==> src/rtl/fric_switch_arb.sv <==
// fric_switch_arb: per-output-port arbiter of the 8-port FRIC switch.
// Eight input ports share one output byte lane. The lane is granted for a
// whole packet at a time and handed out again in round-robin order. This
// block produces the switch mux select and the per-input ready signals.
// It does not carry the data bytes.
//
// Handshake: a byte moves from input gnt_idx to the output lane on every
// cycle where gnt_vld & vld[gnt_idx] & out_rdy are all high (xfer). in_rdy
// and out_vld are combinational views of that same condition. A sender
// must keep its byte stable until it sees in_rdy.
//
// Optional feature: define FRIC_SWITCH_ARB_TIMEOUT_EN to add a stall
// watchdog. The watchdog releases a grant after TIMEOUT_CYCLES consecutive
// granted cycles with no transfer, and pulses timeout when it does so.
// With the macro undefined the grant is held for as long as the stall
// lasts, and timeout is tied low.
module fric_switch_arb #(
  parameter int unsigned TIMEOUT_CYCLES = 256,
  parameter int unsigned TO_W           = 9
) (
  input  logic       clk,
  input  logic       rst,
  input  logic [7:0] req,
  input  logic [7:0] vld,
  input  logic [7:0] last,
  input  logic       out_rdy,
  output logic [7:0] gnt,
  output logic [2:0] gnt_idx,
  output logic       gnt_vld,
  output logic [7:0] in_rdy,
  output logic       out_vld,
  output logic       timeout
);

  typedef enum logic {
    IDLE = 1'b0,
    BUSY = 1'b1
  } state_t;

  state_t     state_q, state_d;
  logic [7:0] gnt_q, gnt_d;
  logic [2:0] gnt_idx_q, gnt_idx_d;
  logic       gnt_vld_q, gnt_vld_d;
  logic [2:0] rr_ptr_q, rr_ptr_d;
  logic       timeout_q, timeout_d;

  logic       xfer;
  logic       to_expire;
  logic       win_found;
  logic [2:0] win_idx;

  assign xfer = gnt_vld_q & vld[gnt_idx_q] & out_rdy;

  // Round-robin pick: the first requester found scanning from rr_ptr+1 upward, with the index wrapping at 8
  always_comb begin
    logic [2:0] cand;
    win_found = 1'b0;
    win_idx   = rr_ptr_q;
    cand      = rr_ptr_q;
    for (int k = 1; k <= 8; k++) begin
      cand = rr_ptr_q + 3'(k);
      if (!win_found && req[cand]) begin
        win_found = 1'b1;
        win_idx   = cand;
      end
    end
  end

`ifdef FRIC_SWITCH_ARB_TIMEOUT_EN
  logic [TO_W-1:0] to_cnt_q, to_cnt_d;

  assign to_expire = (state_q == BUSY) & ~xfer &
                     (to_cnt_q == TO_W'(TIMEOUT_CYCLES - 1));

  // Stall counter: cleared while idle, so each new grant starts from zero, and cleared again on every transfer
  always_comb begin
    to_cnt_d = to_cnt_q;
    if (state_q == IDLE) begin
      to_cnt_d = '0;
    end else if (xfer) begin
      to_cnt_d = '0;
    end else begin
      to_cnt_d = to_cnt_q + TO_W'(1);
    end
  end

  // Stall counter register
  always_ff @(posedge clk or posedge rst) begin
    if (rst) begin
      to_cnt_q <= '0;
    end else begin
      to_cnt_q <= to_cnt_d;
    end
  end
`else
  logic unused_cfg;
  assign unused_cfg = (TIMEOUT_CYCLES > 0) ^ (TO_W > 0);
  assign to_expire  = 1'b0;
`endif

  // Next state: a grant is given only from IDLE, and a grant is released on a last byte, on an abort or on a stall timeout
  always_comb begin
    state_d   = state_q;
    gnt_d     = gnt_q;
    gnt_idx_d = gnt_idx_q;
    gnt_vld_d = gnt_vld_q;
    rr_ptr_d  = rr_ptr_q;
    timeout_d = 1'b0;
    case (state_q)
      IDLE: begin
        if (win_found) begin
          state_d   = BUSY;
          gnt_d     = 8'b1 << win_idx;
          gnt_idx_d = win_idx;
          gnt_vld_d = 1'b1;
        end
      end
      BUSY: begin
        // An abort takes priority over a timeout, so a dropped request never pulses timeout
        if ((xfer & last[gnt_idx_q]) | ~req[gnt_idx_q]) begin
          state_d   = IDLE;
          gnt_d     = '0;
          gnt_vld_d = 1'b0;
          rr_ptr_d  = gnt_idx_q;
        end else if (to_expire) begin
          state_d   = IDLE;
          gnt_d     = '0;
          gnt_vld_d = 1'b0;
          rr_ptr_d  = gnt_idx_q;
          timeout_d = 1'b1;
        end
      end
      default: begin
        state_d   = IDLE;
        gnt_d     = '0;
        gnt_vld_d = 1'b0;
      end
    endcase
  end

  // State and grant registers
  always_ff @(posedge clk or posedge rst) begin
    if (rst) begin
      state_q   <= IDLE;
      gnt_q     <= '0;
      gnt_idx_q <= '0;
      gnt_vld_q <= 1'b0;
      rr_ptr_q  <= 3'd7;
      timeout_q <= 1'b0;
    end else begin
      state_q   <= state_d;
      gnt_q     <= gnt_d;
      gnt_idx_q <= gnt_idx_d;
      gnt_vld_q <= gnt_vld_d;
      rr_ptr_q  <= rr_ptr_d;
      timeout_q <= timeout_d;
    end
  end

  assign gnt     = gnt_q;
  assign gnt_idx = gnt_idx_q;
  assign gnt_vld = gnt_vld_q;
  assign in_rdy  = gnt_q & {8{out_rdy}};
  assign out_vld = gnt_vld_q & vld[gnt_idx_q];
  assign timeout = timeout_q;

  // Grant invariants: the grant is never multi-hot, and gnt_vld always matches it
  a_gnt_onehot0 : assert property (@(posedge clk) disable iff (rst) $onehot0(gnt_q));
  a_gnt_vld_eq  : assert property (@(posedge clk) disable iff (rst) gnt_vld_q == (|gnt_q));

endmodule

==> config.mk <==
export PLATFORM = asap7
export DESIGN_NAME = fric_switch_arb
export DESIGN_NICKNAME = d
export VERILOG_FILES = /design/src/rtl/fric_switch_arb.sv
export SDC_FILE = /design/constraint.sdc
export NUM_CORES = 1
export LEC_CHECK = 0
export ABC_CLOCK_PERIOD_IN_PS = 380
export BUFFER_PORTS_ARGS = -buffer_cell BUFx2_ASAP7_75t_R
export CELL_PAD_IN_SITES_DETAIL_PLACEMENT = 0
export CELL_PAD_IN_SITES_GLOBAL_PLACEMENT = 1
export CORE_UTILIZATION = 42
export CORNER = TC
export CTS_CLUSTER_SIZE = 14
export DETAILED_ROUTE_END_ITERATION = 10
export GPL_ROUTABILITY_DRIVEN = 0
export PLACE_DENSITY = 0.87
export SYNTH_ARGS = -nofsm -noshare
export SYNTH_HDL_FRONTEND = slang
export SYNTH_SLANG_ARGS = --single-unit
==> constraint.sdc <==
# times in ps, capacitances in fF
create_clock -name clk -period 380 [get_ports clk]
set_input_delay 57 -clock clk [delete_from_list [all_inputs] [get_ports clk]]
set_output_delay 57 -clock clk [all_outputs]
set_load 1 [all_outputs]
==> asap7_excerpts/config.mk <==
# Some lines of asap7/config.mk
# A value set with ?= is a default, which the design's own settings replace.
export DONT_USE_CELLS          = *x1p*_ASAP7* *xp*_ASAP7*
export DONT_USE_CELLS          += SDF* ICG*
export IO_PLACER_H             ?= M4
export IO_PLACER_V             ?= M5
export PLACE_DENSITY ?= 0.60
export MIN_ROUTING_LAYER       ?= M2
export MIN_CLK_ROUTING_LAYER   ?= M4
export MAX_ROUTING_LAYER       ?= M7
==> asap7_excerpts/tech.lef <==
# Some lines of asap7/lef/asap7_tech_1x_201209.lef
LAYER M1
  TYPE ROUTING ;
  DIRECTION VERTICAL ;
  PITCH 0.036 ;
  WIDTH 0.018 ;
END M1
LAYER M2
  TYPE ROUTING ;
  DIRECTION HORIZONTAL ;
  WIDTH 0.018 ;
  PITCH 0.045 0.036 ;
END M2
LAYER M3
  TYPE ROUTING ;
  DIRECTION VERTICAL ;
  PITCH 0.036 ;
  WIDTH 0.018 ;
END M3
LAYER M4
  TYPE ROUTING ;
  DIRECTION HORIZONTAL ;
  PITCH 0.048 ;
  WIDTH 0.024 ;
END M4
LAYER M5
  TYPE ROUTING ;
  DIRECTION VERTICAL ;
  PITCH 0.048 ;
  WIDTH 0.024 ;
END M5
LAYER M6
  TYPE ROUTING ;
  DIRECTION HORIZONTAL ;
  PITCH 0.064 ;
  WIDTH 0.032 ;
END M6
LAYER M7
  TYPE ROUTING ;
  DIRECTION VERTICAL ;
  PITCH 0.064 ;
  WIDTH 0.032 ;
  TYPE ROUTING ;
  DIRECTION VERTICAL ;
END M7
# Some lines of asap7/lef/asap7sc7p5t_28_R_1x_220121a.lef
SITE asap7sc7p5t
  CLASS CORE ;
  SIZE 0.054 BY 0.270 ;
END asap7sc7p5t
==> asap7_excerpts/setRC.tcl <==
# Some lines of asap7/setRC.tcl
# kohm/um and fF/um, for estimates until the routed wires are extracted.
set_layer_rc -layer M2 -resistance 4.62311E-02 -capacitance 1.84542E-01
set_layer_rc -layer M3 -resistance 3.63251E-02 -capacitance 1.53955E-01
set_layer_rc -layer M4 -resistance 2.03083E-02 -capacitance 1.89434E-01
set_layer_rc -layer M5 -resistance 1.93005E-02 -capacitance 1.71593E-01
set_layer_rc -layer M6 -resistance 1.18619E-02 -capacitance 1.76146E-01
set_layer_rc -layer M7 -resistance 1.25311E-02 -capacitance 1.47030E-01
set_wire_rc -signal -resistance 3.23151E-02 -capacitance 1.73323E-01
set_wire_rc -clock -resistance 5.13971E-02 -capacitance 1.44549E-01
==> asap7_excerpts/cells.lib <==
/* Parts of the Liberty data used for synthesis and timing (excerpt, values as in the source). It
   holds, for a selection of cell families, the type with the most instances after synthesis (run
   1). Some cells of the worst setup path after layout (run 1) are included. Some of that path's
   arcs have their delay table, with only the index points near the path's slews and loads. Where
   several tables fit an arc's edges, the slowest sets its delay; tables that set no delay on this
   path are left out. Further tables are examples, with their first few index points only. Units and
   nominal conditions, the same in each file, are given once. Everything else is left out. */
/* asap7/lib/NLDM/asap7sc7p5t_AO_RVT_TT_nldm_211120.lib.gz */
library (asap7sc7p5t_AO_RVT_TT_nldm_211120) {
  delay_model : table_lookup;
  capacitive_load_unit (1,ff);
  leakage_power_unit : "1pW";
  time_unit : "1ps";
  voltage_unit : "1V";
  nom_temperature : 25;
  nom_voltage : 0.7;
  operating_conditions (PVT_0P7V_25C) {
    process : 1;
    temperature : 25;
    voltage : 0.7;
  }
  lu_table_template (delay_template_7x7_x1) {
    variable_1 : input_net_transition;
    variable_2 : total_output_net_capacitance;
  }
  cell (AO32x1_ASAP7_75t_R) {
    area : 0.11664;
    pin (Y) {
      direction : output;
      function : "(A1 * A2 * A3) + (B1 * B2)";
      max_capacitance : 46.08;
      timing () {
        related_pin : "A3";
        timing_sense : positive_unate;
        timing_type : combinational;
        when : "(A1 * A2 * B1 * !B2)";
        cell_rise (delay_template_7x7_x1) {
          index_1 ("20, 40");
          index_2 ("0.72, 1.44");
          values ( \
            "25.7983, 29.5538", \
            "28.7988, 32.5942" \
          );
        }
      }
    }
    pin (A1) {
      direction : input;
      capacitance : 0.502399;
    }
    pin (A2) {
      direction : input;
      capacitance : 0.416872;
    }
    pin (A3) {
      direction : input;
      capacitance : 0.465327;
    }
    pin (B1) {
      direction : input;
      capacitance : 0.443051;
    }
    pin (B2) {
      direction : input;
      capacitance : 0.401133;
    }
  }
}
/* asap7/lib/NLDM/asap7sc7p5t_INVBUF_RVT_TT_nldm_220122.lib.gz */
library (asap7sc7p5t_INVBUF_RVT_TT_nldm_211120) {
  cell (INVx1_ASAP7_75t_R) {
    area : 0.04374;
    leakage_power () {
      value : 51.1588;
    }
    pin (Y) {
      direction : output;
      function : "!A";
      max_capacitance : 46.08;
    }
    pin (A) {
      direction : input;
      capacitance : 0.619928;
    }
  }
}
/* asap7/lib/NLDM/asap7sc7p5t_OA_RVT_TT_nldm_211120.lib.gz */
library (asap7sc7p5t_OA_RVT_TT_nldm_211120) {
  lu_table_template (delay_template_7x7_x1) {
    variable_1 : input_net_transition;
    variable_2 : total_output_net_capacitance;
  }
  power_lut_template (power_template_7x7_x1) {
    variable_1 : input_transition_time;
    variable_2 : total_output_net_capacitance;
  }
  cell (OA211x2_ASAP7_75t_R) {
    area : 0.11664;
    leakage_power () {
      value : 158.446;
    }
    pin (Y) {
      direction : output;
      function : "(A1 * B * C) + (A2 * B * C)";
      max_capacitance : 92.16;
      timing () {
        related_pin : "B";
        timing_sense : positive_unate;
        timing_type : combinational;
        when : "(A1 * !A2 * C)";
        cell_rise (delay_template_7x7_x1) {
          index_1 ("20, 40");
          index_2 ("1.44, 2.88");
          values ( \
            "30.5514, 34.6914", \
            "35.2752, 39.3389" \
          );
        }
      }
      internal_power () {
        related_pin : "C";
        when : "(!A1 * A2 * B)";
        rise_power (power_template_7x7_x1) {
          index_1 ("5, 10");
          index_2 ("1.44, 2.88, 5.76");
          values ( \
            "0.182451, 0.188444, 0.196101", \
            "0.18054, 0.186668, 0.194851" \
          );
        }
      }
    }
    pin (A1) {
      direction : input;
      capacitance : 0.488092;
    }
    pin (A2) {
      direction : input;
      capacitance : 0.516908;
    }
    pin (B) {
      direction : input;
      capacitance : 0.393812;
    }
    pin (C) {
      direction : input;
      capacitance : 0.404454;
    }
  }
}
/* asap7/lib/NLDM/asap7sc7p5t_SIMPLE_RVT_TT_nldm_211120.lib.gz */
library (asap7sc7p5t_SIMPLE_RVT_TT_nldm_211120) {
  lu_table_template (delay_template_7x7_x1) {
    variable_1 : input_net_transition;
    variable_2 : total_output_net_capacitance;
  }
  power_lut_template (power_template_7x7_x1) {
    variable_1 : input_transition_time;
    variable_2 : total_output_net_capacitance;
  }
  cell (AND3x2_ASAP7_75t_R) {
    area : 0.10206;
    pin (Y) {
      direction : output;
      function : "(A * B * C)";
      max_capacitance : 92.16;
      timing () {
        related_pin : "C";
        timing_sense : positive_unate;
        timing_type : combinational;
        cell_fall (delay_template_7x7_x1) {
          index_1 ("20, 40");
          index_2 ("1.44, 2.88");
          values ( \
            "23.2296, 26.1804", \
            "29.616, 32.6338" \
          );
        }
      }
    }
    pin (A) {
      direction : input;
      capacitance : 0.590458;
    }
    pin (B) {
      direction : input;
      capacitance : 0.550805;
    }
    pin (C) {
      direction : input;
      capacitance : 0.584114;
    }
  }
  cell (NAND2x1_ASAP7_75t_R) {
    area : 0.08748;
    leakage_power () {
      value : 91.2355;
    }
    pin (Y) {
      direction : output;
      function : "(!A) + (!B)";
      max_capacitance : 46.08;
      internal_power () {
        related_pin : "B";
        rise_power (power_template_7x7_x1) {
          index_1 ("5, 10");
          index_2 ("0.72, 1.44, 2.88");
          values ( \
            "0.193895, 0.201608, 0.207855", \
            "0.186267, 0.19231, 0.1993" \
          );
        }
      }
    }
    pin (A) {
      direction : input;
      capacitance : 0.990183;
    }
    pin (B) {
      direction : input;
      capacitance : 0.990331;
    }
  }
  cell (NOR3x1_ASAP7_75t_R) {
    area : 0.16038;
    pin (Y) {
      direction : output;
      function : "(!A * !B * !C)";
      max_capacitance : 46.08;
      timing () {
        related_pin : "C";
        timing_sense : negative_unate;
        timing_type : combinational;
        cell_rise (delay_template_7x7_x1) {
          index_1 ("5, 10, 20, 40");
          index_2 ("1.44, 2.88, 5.76");
          values ( \
            "14.9202, 20.6412, 31.9826", \
            "16.3987, 22.1315, 33.496", \
            "18.8082, 24.5645, 35.9626", \
            "22.2497, 28.55, 40.202" \
          );
        }
      }
    }
    pin (A) {
      direction : input;
      capacitance : 1.31584;
    }
    pin (B) {
      direction : input;
      capacitance : 1.27821;
    }
    pin (C) {
      direction : input;
      capacitance : 1.2352;
    }
  }
  cell (OR4x1_ASAP7_75t_R) {
    area : 0.10206;
    pin (Y) {
      direction : output;
      function : "(A) + (B) + (C) + (D)";
      max_capacitance : 46.08;
      timing () {
        related_pin : "D";
        timing_sense : positive_unate;
        timing_type : combinational;
        cell_fall (delay_template_7x7_x1) {
          index_1 ("10, 20, 40");
          index_2 ("1.44, 2.88");
          values ( \
            "41.7428, 48.3407", \
            "43.6281, 50.2253", \
            "47.0284, 53.5922" \
          );
        }
      }
    }
    pin (A) {
      direction : input;
      capacitance : 0.596175;
    }
    pin (B) {
      direction : input;
      capacitance : 0.551855;
    }
    pin (C) {
      direction : input;
      capacitance : 0.547777;
    }
    pin (D) {
      direction : input;
      capacitance : 0.567232;
    }
  }
}
# ---- The excerpt's cells in the synthesized netlist (run 1)
# cell count total_area_um2
set synth_cells_by_type {}
lappend synth_cells_by_type {OA211x2 33 3.849}
lappend synth_cells_by_type {INVx1 32 1.400}
lappend synth_cells_by_type {NAND2x1 26 2.274}
lappend synth_cells_by_type {NOR3x1 9 1.443}
lappend synth_cells_by_type {AO32x1 8 0.933}
lappend synth_cells_by_type {AND3x2 2 0.204}
lappend synth_cells_by_type {OR4x1 2 0.204}
lappend synth_cells_by_type {{other types (29)} 113 16.155}
lappend synth_cells_by_type {{all cells} 225 26.463}

# ---- Cell delays on the worst setup path of the routed design (run 1)
# Loads are pin plus wire capacitance. Wire resistance can move a delay away from a plain table lookup.
dict set report layout_path_start {
  kind {register to register}
  launch_clk_at_ps 43.4
}
# cell pins edge_in_out wire_delay_in_ps input_slew_ps fanout output_load_fF arc_delay_ps
set layout_path_arcs {}
lappend layout_path_arcs {DFFASRHQNx1 CLK->QN rise->fall 0.0 28.1 1 1.26 64.0}
lappend layout_path_arcs {BUFx10 A->Y fall->fall 0.1 25.9 30 23.44 34.4}
lappend layout_path_arcs {NAND2x1 A->Y fall->rise 5.8 31.7 2 0.94 20.1}
lappend layout_path_arcs {OA211x2 B->Y rise->rise 0.1 20.1 3 2.82 34.4}
lappend layout_path_arcs {NOR3x1 C->Y rise->fall 0.3 20.8 2 2.26 22.5}
lappend layout_path_arcs {OR4x1 D->Y fall->fall 0.4 26.6 2 1.62 45.5}
lappend layout_path_arcs {OR5x1 D->Y fall->fall 0.2 20.8 2 1.95 55.0}
lappend layout_path_arcs {AND3x2 C->Y fall->fall 0.2 25.9 2 2.02 26.2}
lappend layout_path_arcs {NOR3x1 C->Y fall->rise 0.2 11.9 5 3.45 24.7}
lappend layout_path_arcs {AO32x1 A3->Y rise->rise 0.4 38.9 1 0.79 29.0}
dict set report layout_path_end {
  arrival_time_ps 406.8
  required_time_ps 406.8
  setup_slack_ps 0.1
}

==> summary.md, run 1 <==
| Metric | Value |
|---|---|
| Slew margin rel. | 56.9% |
| Ports | 49 |
| Most frequent cells in the layout | 50 x BUFx2, 33 x OA211x2, 32 x INVx1, 26 x NAND2x1, 20 x OR3x1 |
| Main flop type after synthesis | DFFASRHQNx1 |
| Area Overhead vs Synth | 22.4% |
| Slew @ Worst Pin | 138 ps |
| Crit path max fanout | 30 |
| R2r setup slk | 0.09 ps |
| DRT iter0 DRCs | 39 |
| Synthesized instance count | 225 |
| CP arrival | 407 ps |
| Via count | 2247 |
| Placed Instance Area | 31.7 um^2 |
| Critical path class | reg -> reg |
| DRC | 0 |
| H-tree levels | 1 |
| Die area | 98.7 um^2 |
| #FFs+latches synth | 16 |
| IO buf count | 47 |
| Area leader, netlist | DFFASRHQNx1 |
| Post-route cell area | 32.4 um^2 |
| Post-CTS Hold Buffers | 0 |
| Max Cap Violations | 0 |
| Die Span Y | 9.94 um |
| Min cycle time layout | 380 ps |
| Tot GR Track Use | 6.92% |
| Worst setup EP type | flop |
| Fin cells | 346 |
| Fin. max-slew vios | 0 |
| Synthesis Warnings | 1 |
| Crit-path slowest cell | DFFASRHQNx1 |
| Post-DRT Antenna Nets | 0 |
| Vias in the first global route | 2085 |
| Crit path largest cell delay | 64 ps |
| Initial Utilization | 42.9% |
| Part of the Yosys area used for sequential elements | 22.9% |
| Total Wirelength | 558 um |
| Post-synthesis cell type count | 36 |
| Worst-case clock buffer depth | 2 |
| CP Launch Type | flop |
| Max Clock Skew | 3.15 ps |
| Post-synth top area share | 22.9% |
| Mapped Area | 26.5 um^2 |
| Top cell by count, worst path | NOR3x1 |
| Avg WL per Cell | 1.61 um |
| Final period utilization | 100% |
| CTS Buf Count | 3 |
| Clock Latency Late Sink | 44 ps |
| Reg clk slew, reported paths | 29 ps |
| Core area | 61.7 um^2 |
| Hpwl dp | 473 um |
| ANT cells | 0 |
| Asr flop ratio synth | 100% |
| CP required | 407 ps |
| Fraction of layout cells with a size suffix above 1 | 46.5% |
| Clock sinks | 16 |
| Syn Area/Cell | 0.118 um^2 |
| Worst path cell trace | BUFx10, NAND2x1, OA211x2, NOR3x1, OR4x1, OR5x1, AND3x2, NOR3x1, AO32x1 |
| CP bufs+invs | 1 |
| DP Cell Count | 341 |
| Final setup fails | 0 |
| Die Wd | 9.94 um |
| Fmax | 2630 MHz |
| First-pass GRT wire length | 912 um |
| TritonCTS clock tree | built |
| Std cell rows | 29 |
| Root buf cell | BUFx2 |
| Largest net degree at the start of global routing | 31 |
| DRT Pass-1 Iters | 3 |
| HP Class | in -> async |
| Crit-path leading delay family | simple AND/OR/NAND/NOR gates |
| Synth top area cells | DFFASRHQNx1 23%, OA211x2 15%, NAND2x1 8.6% |
| Most common cell after layout, fill and taps aside | BUFx2 |
| GRT overflow | 0 |
| Via/cell ratio | 6.49 |
| RSZ-0062 raised after global routing | true |
| Status | complete, no violations |
| Nets | 316 |
| Final hold violations | 0 |
==> flip-flops by register name (all words and copies together), names as in the netlist <==
name,cells
gnt_vld,1
rr_ptr_q,3
state_q,1
gnt,8
gnt_idx,3
==> Yosys cell counts, types with 2 or more instances <==
cell / number
AO32x1: 8
AOI21x1: 3
DFFASRHQNx1: 16
OR3x2: 2
OR4x1: 2
BUFx3: 3
OR2x2: 4
AND2x2: 14
OA21x2: 9
AND3x2: 2
AO21x1: 6
NOR3x1: 9
OAI21x1: 4
AND4x1: 3
BUFx2: 4
NAND2x1: 26
AOI211x1: 2
INVx2: 2
INVx1: 32
XNOR2x2: 7
OA211x2: 33
OR3x1: 20
==> metal layers <==
metal	wire (um)	up-vias	track usage (%)
M1	-	912	-
M2	213	1171	15.4
M3	274	139	14.2
M4	54	25	1.82
M5	16	0	2.11
M6	0	0	0
M7	0	-	0
==> layout make-up <==
cell class,count,area [um^2]
Clock buffer,4,0.394
Fill cell,366,29.3
Inverter,34,1.52
Multi-Input combinational cell,163,17.8
Sequential cell,16,6.07
Tap cell,58,1.69
Tie cell,17,0.744
Timing Repair Buffer,54,4.16
==> path summary, 6_finish.rpt <==
check | from | end | cells past startpoint
max | rr_ptr_q[1]$_DFFE_PP1P_ | gnt[2]$_DFFE_PP0P_ | 9
min | rst | gnt[4]$_DFFE_PP0P_ | 2
max reg2reg | rr_ptr_q[1]$_DFFE_PP1P_ | gnt[2]$_DFFE_PP0P_ | 9
min reg2reg | gnt[5]$_DFFE_PP0P_ | gnt[5]$_DFFE_PP0P_ | 2
max in group asynchronous | rst | rr_ptr_q[0]$_DFFE_PP1P_ | 2
min in group clk | gnt[5]$_DFFE_PP0P_ | gnt[5]$_DFFE_PP0P_ | 2
==> stage by stage <==
step	setup slack, ps	utilization (%)	hold WS, ps	TNS, ps
global route	-5.32	52.5	44.0	-20.7
global placement	9.96	51.4	70.6	0
CTS	4.80	52.1	40.6	0
floorplan	23.0	-	70.0	0
finish	0.0853	52.5	40.0	0
detailed placement	8.70	51.4	71.3	0
==> cell families (layout without fill, tap and decap cells) <==
| logic type | Yosys count | count (layout) | share of synthesized area (%) |
|---|---|---|---|
| buf+inv | 44 | 92 | 9.81 |
| other cells | 2 | 17 | 0.331 |
| compound gates | 69 | 69 | 30.2 |
| flops | 16 | 16 | 22.9 |
| simple gates | 86 | 86 | 31.9 |
| xor+xnor | 8 | 8 | 4.85 |
==> what timing repair did <==
action | in CTS | in global routing
gates resized for setup | 0 | 3
setup buffers | 0 | 1
endpoints found under the setup margin | 0 | 9
Power of run 1 is not shown: default switching activity piles up to over one toggle a cycle in this logic, so the estimate is an artifact.
==> inputs of run 2 (changes only) <==
- ABC_CLOCK_PERIOD_IN_PS: 380 -> 340
- CORE_UTILIZATION: 42 -> 38
- PLACE_DENSITY: 0.87 -> 0.84
- RECOVER_POWER: not set -> 100
- clock period: 380 -> 340 ps (I/O delays scaled with it)
==> summary.md, run 2 (same netlist as run 1, synthesis figures left out) <==
| Metric | Value |
|---|---|
| Slew margin rel. | 54.9% |
| Most common cell after layout, fill and taps aside | BUFx2 |
| DRC | 0 |
| Nets | 343 |
| Post-route setup slack | -41.4 ps |
| Critical path class | reg -> reg |
| Core area | 67.4 um^2 |
| Worst path cell trace | BUFx3, NAND2x1, OA211x2, NOR3x1, OR4x1, OR5x1, AND3x2, NOR3x1, AO32x1 |
| CP required | 366 ps |
| Fraction of layout cells with a size suffix above 1 | 51.0% |
| Final period utilization | 112% |
| Die area | 107 um^2 |
| Vias in the first global route | 2164 |
| Crit path largest cell delay | 81 ps |
| Std cell rows | 30 |
| M3 wire len | 281 um |
| Worst-case clock buffer depth | 2 |
| Die Wd | 10.3 um |
| Area Overhead vs Synth | 31.5% |
| Final setup fails | 14 |
| M4 wire length | 51 um |
| Clock Latency Late Sink | 43 ps |
| Most frequent cells in the layout | 51 x BUFx2, 33 x INVx1, 33 x OA211x2, 29 x BUFx3, 26 x NAND2x1 |
| Top cell by count, worst path | NOR3x1 |
| Crit-path leading delay family | simple AND/OR/NAND/NOR gates |
| Max Clock Skew | 3.06 ps |
| Min cycle time layout | 381 ps |
| Initial Utilization | 39.3% |
| M2 WL | 242 um |
| CP Launch Type | flop |
| CP bufs+invs | 1 |
| Avg WL per Cell | 1.57 um |
| RSZ-0062 raised after global routing | true |
| TritonCTS clock tree | built |
| Clock sinks | 16 |
| Slew @ Worst Pin | 144 ps |
| First-pass GRT wire length | 974 um |
| Final hold violations | 0 |
| Die Span Y | 10.3 um |
| Reg clk slew, reported paths | 28 ps |
| ANT cells | 0 |
| Tot GR Track Use | 6.67% |
| IO buf count | 47 |
| Total Wirelength | 589 um |
| Root buf cell | BUFx2 |
| Worst setup EP type | flop |
| Max reg flops | 8 |
| DRT Pass-1 Iters | 2 |
| H-tree levels | 1 |
| CP arrival | 407 ps |
| Fmax | 2620 MHz |
| Post-CTS Hold Buffers | 0 |
| HP Class | in -> async |
| Failing checks | setup timing |
| GRT overflow | 0 |
| Max Cap Violations | 0 |
| Via/cell ratio | 6.45 |
| Hold Slack | 36.1 ps |
| Status | complete, but fails checks |
| Fin. max-slew vios | 0 |
| Crit-path slowest cell | DFFASRHQNx1 |
| Ports | 49 |
| Crit path max fanout | 5 |
| Post-DRT Antenna Nets | 0 |
| Via count | 2411 |
| Largest net degree at the start of global routing | 21 |
| CTS Buf Count | 3 |
| DRT iter0 DRCs | 38 |
| Hpwl dp | 495 um |
run 2: cell type report:
type | count | area, um^2
tie cells | 17 | 0.744
inverters | 34 | 1.50
repair buffers | 81 | 6.62
fillers | 410 | 32.6
clock buffers | 3 | 0.219
flip-flops and latches | 16 | 6.07
multi-input cells | 163 | 17.9
well taps | 60 | 1.75
run 2: per-layer routing:
| layer | vias to the layer above | GRT usage, % | share of wire (%) |
|---|---|---|---|
| M7 | - | 0 | 0 |
| M6 | 0 | 0 | 0 |
| M5 | 0 | 1.51 | 2.4 |
| M4 | 18 | 1.23 | 8.7 |
| M3 | 139 | 13.5 | 48 |
| M2 | 1289 | 16.0 | 41 |
| M1 | 965 | - | - |
run 2: path summary, 6_finish.rpt:
path	end	slack (ps)	from	cells after the start
setup / recovery	gnt[2]$_DFFE_PP0P_	-41	rr_ptr_q[1]$_DFFE_PP1P_	9
hold / removal	gnt[2]$_DFFE_PP0P_	36	rst	2
setup reg to reg	gnt[2]$_DFFE_PP0P_	-41	rr_ptr_q[1]$_DFFE_PP1P_	9
hold reg to reg	gnt[3]$_DFFE_PP0P_	69	gnt[3]$_DFFE_PP0P_	2
max in group asynchronous	rr_ptr_q[2]$_DFFE_PP1P_	236	rst	2
min in group clk	gnt[3]$_DFFE_PP0P_	69	gnt[3]$_DFFE_PP0P_	2
run 2: repair_timing:
action                                  in CTS  in global routing
cloned                                       2                  0
pin swaps                                    2                  3
endpoints found under the setup margin      13                 14
setup buffers                                1                  1
gates resized for setup                      6                  0
run 2: stage by stage:
stage	utilization [%]	setup WS, ps	instances	area, um^2	TNS, ps
after floorplan	-	-13.0	240	27.3	-121
after global placement	50.7	-30.9	367	34.1	-319
after detailed placement	50.7	-36.4	367	34.1	-366
after CTS	51.7	-39.0	373	34.8	-415
after global routing	51.7	-49.5	374	34.8	-554
final	51.7	-41.4	374	34.8	-437
run 2: worst register-to-register path, delay by kind of cell (launching register included):
family	cells	stage delay (ps)
flip-flops	1	81
buffers and inverters	1	36
AND/OR/NAND/NOR	6	185
AO/OA/AOI/OAI	2	63
Power of run 2 is left out for the same reason.
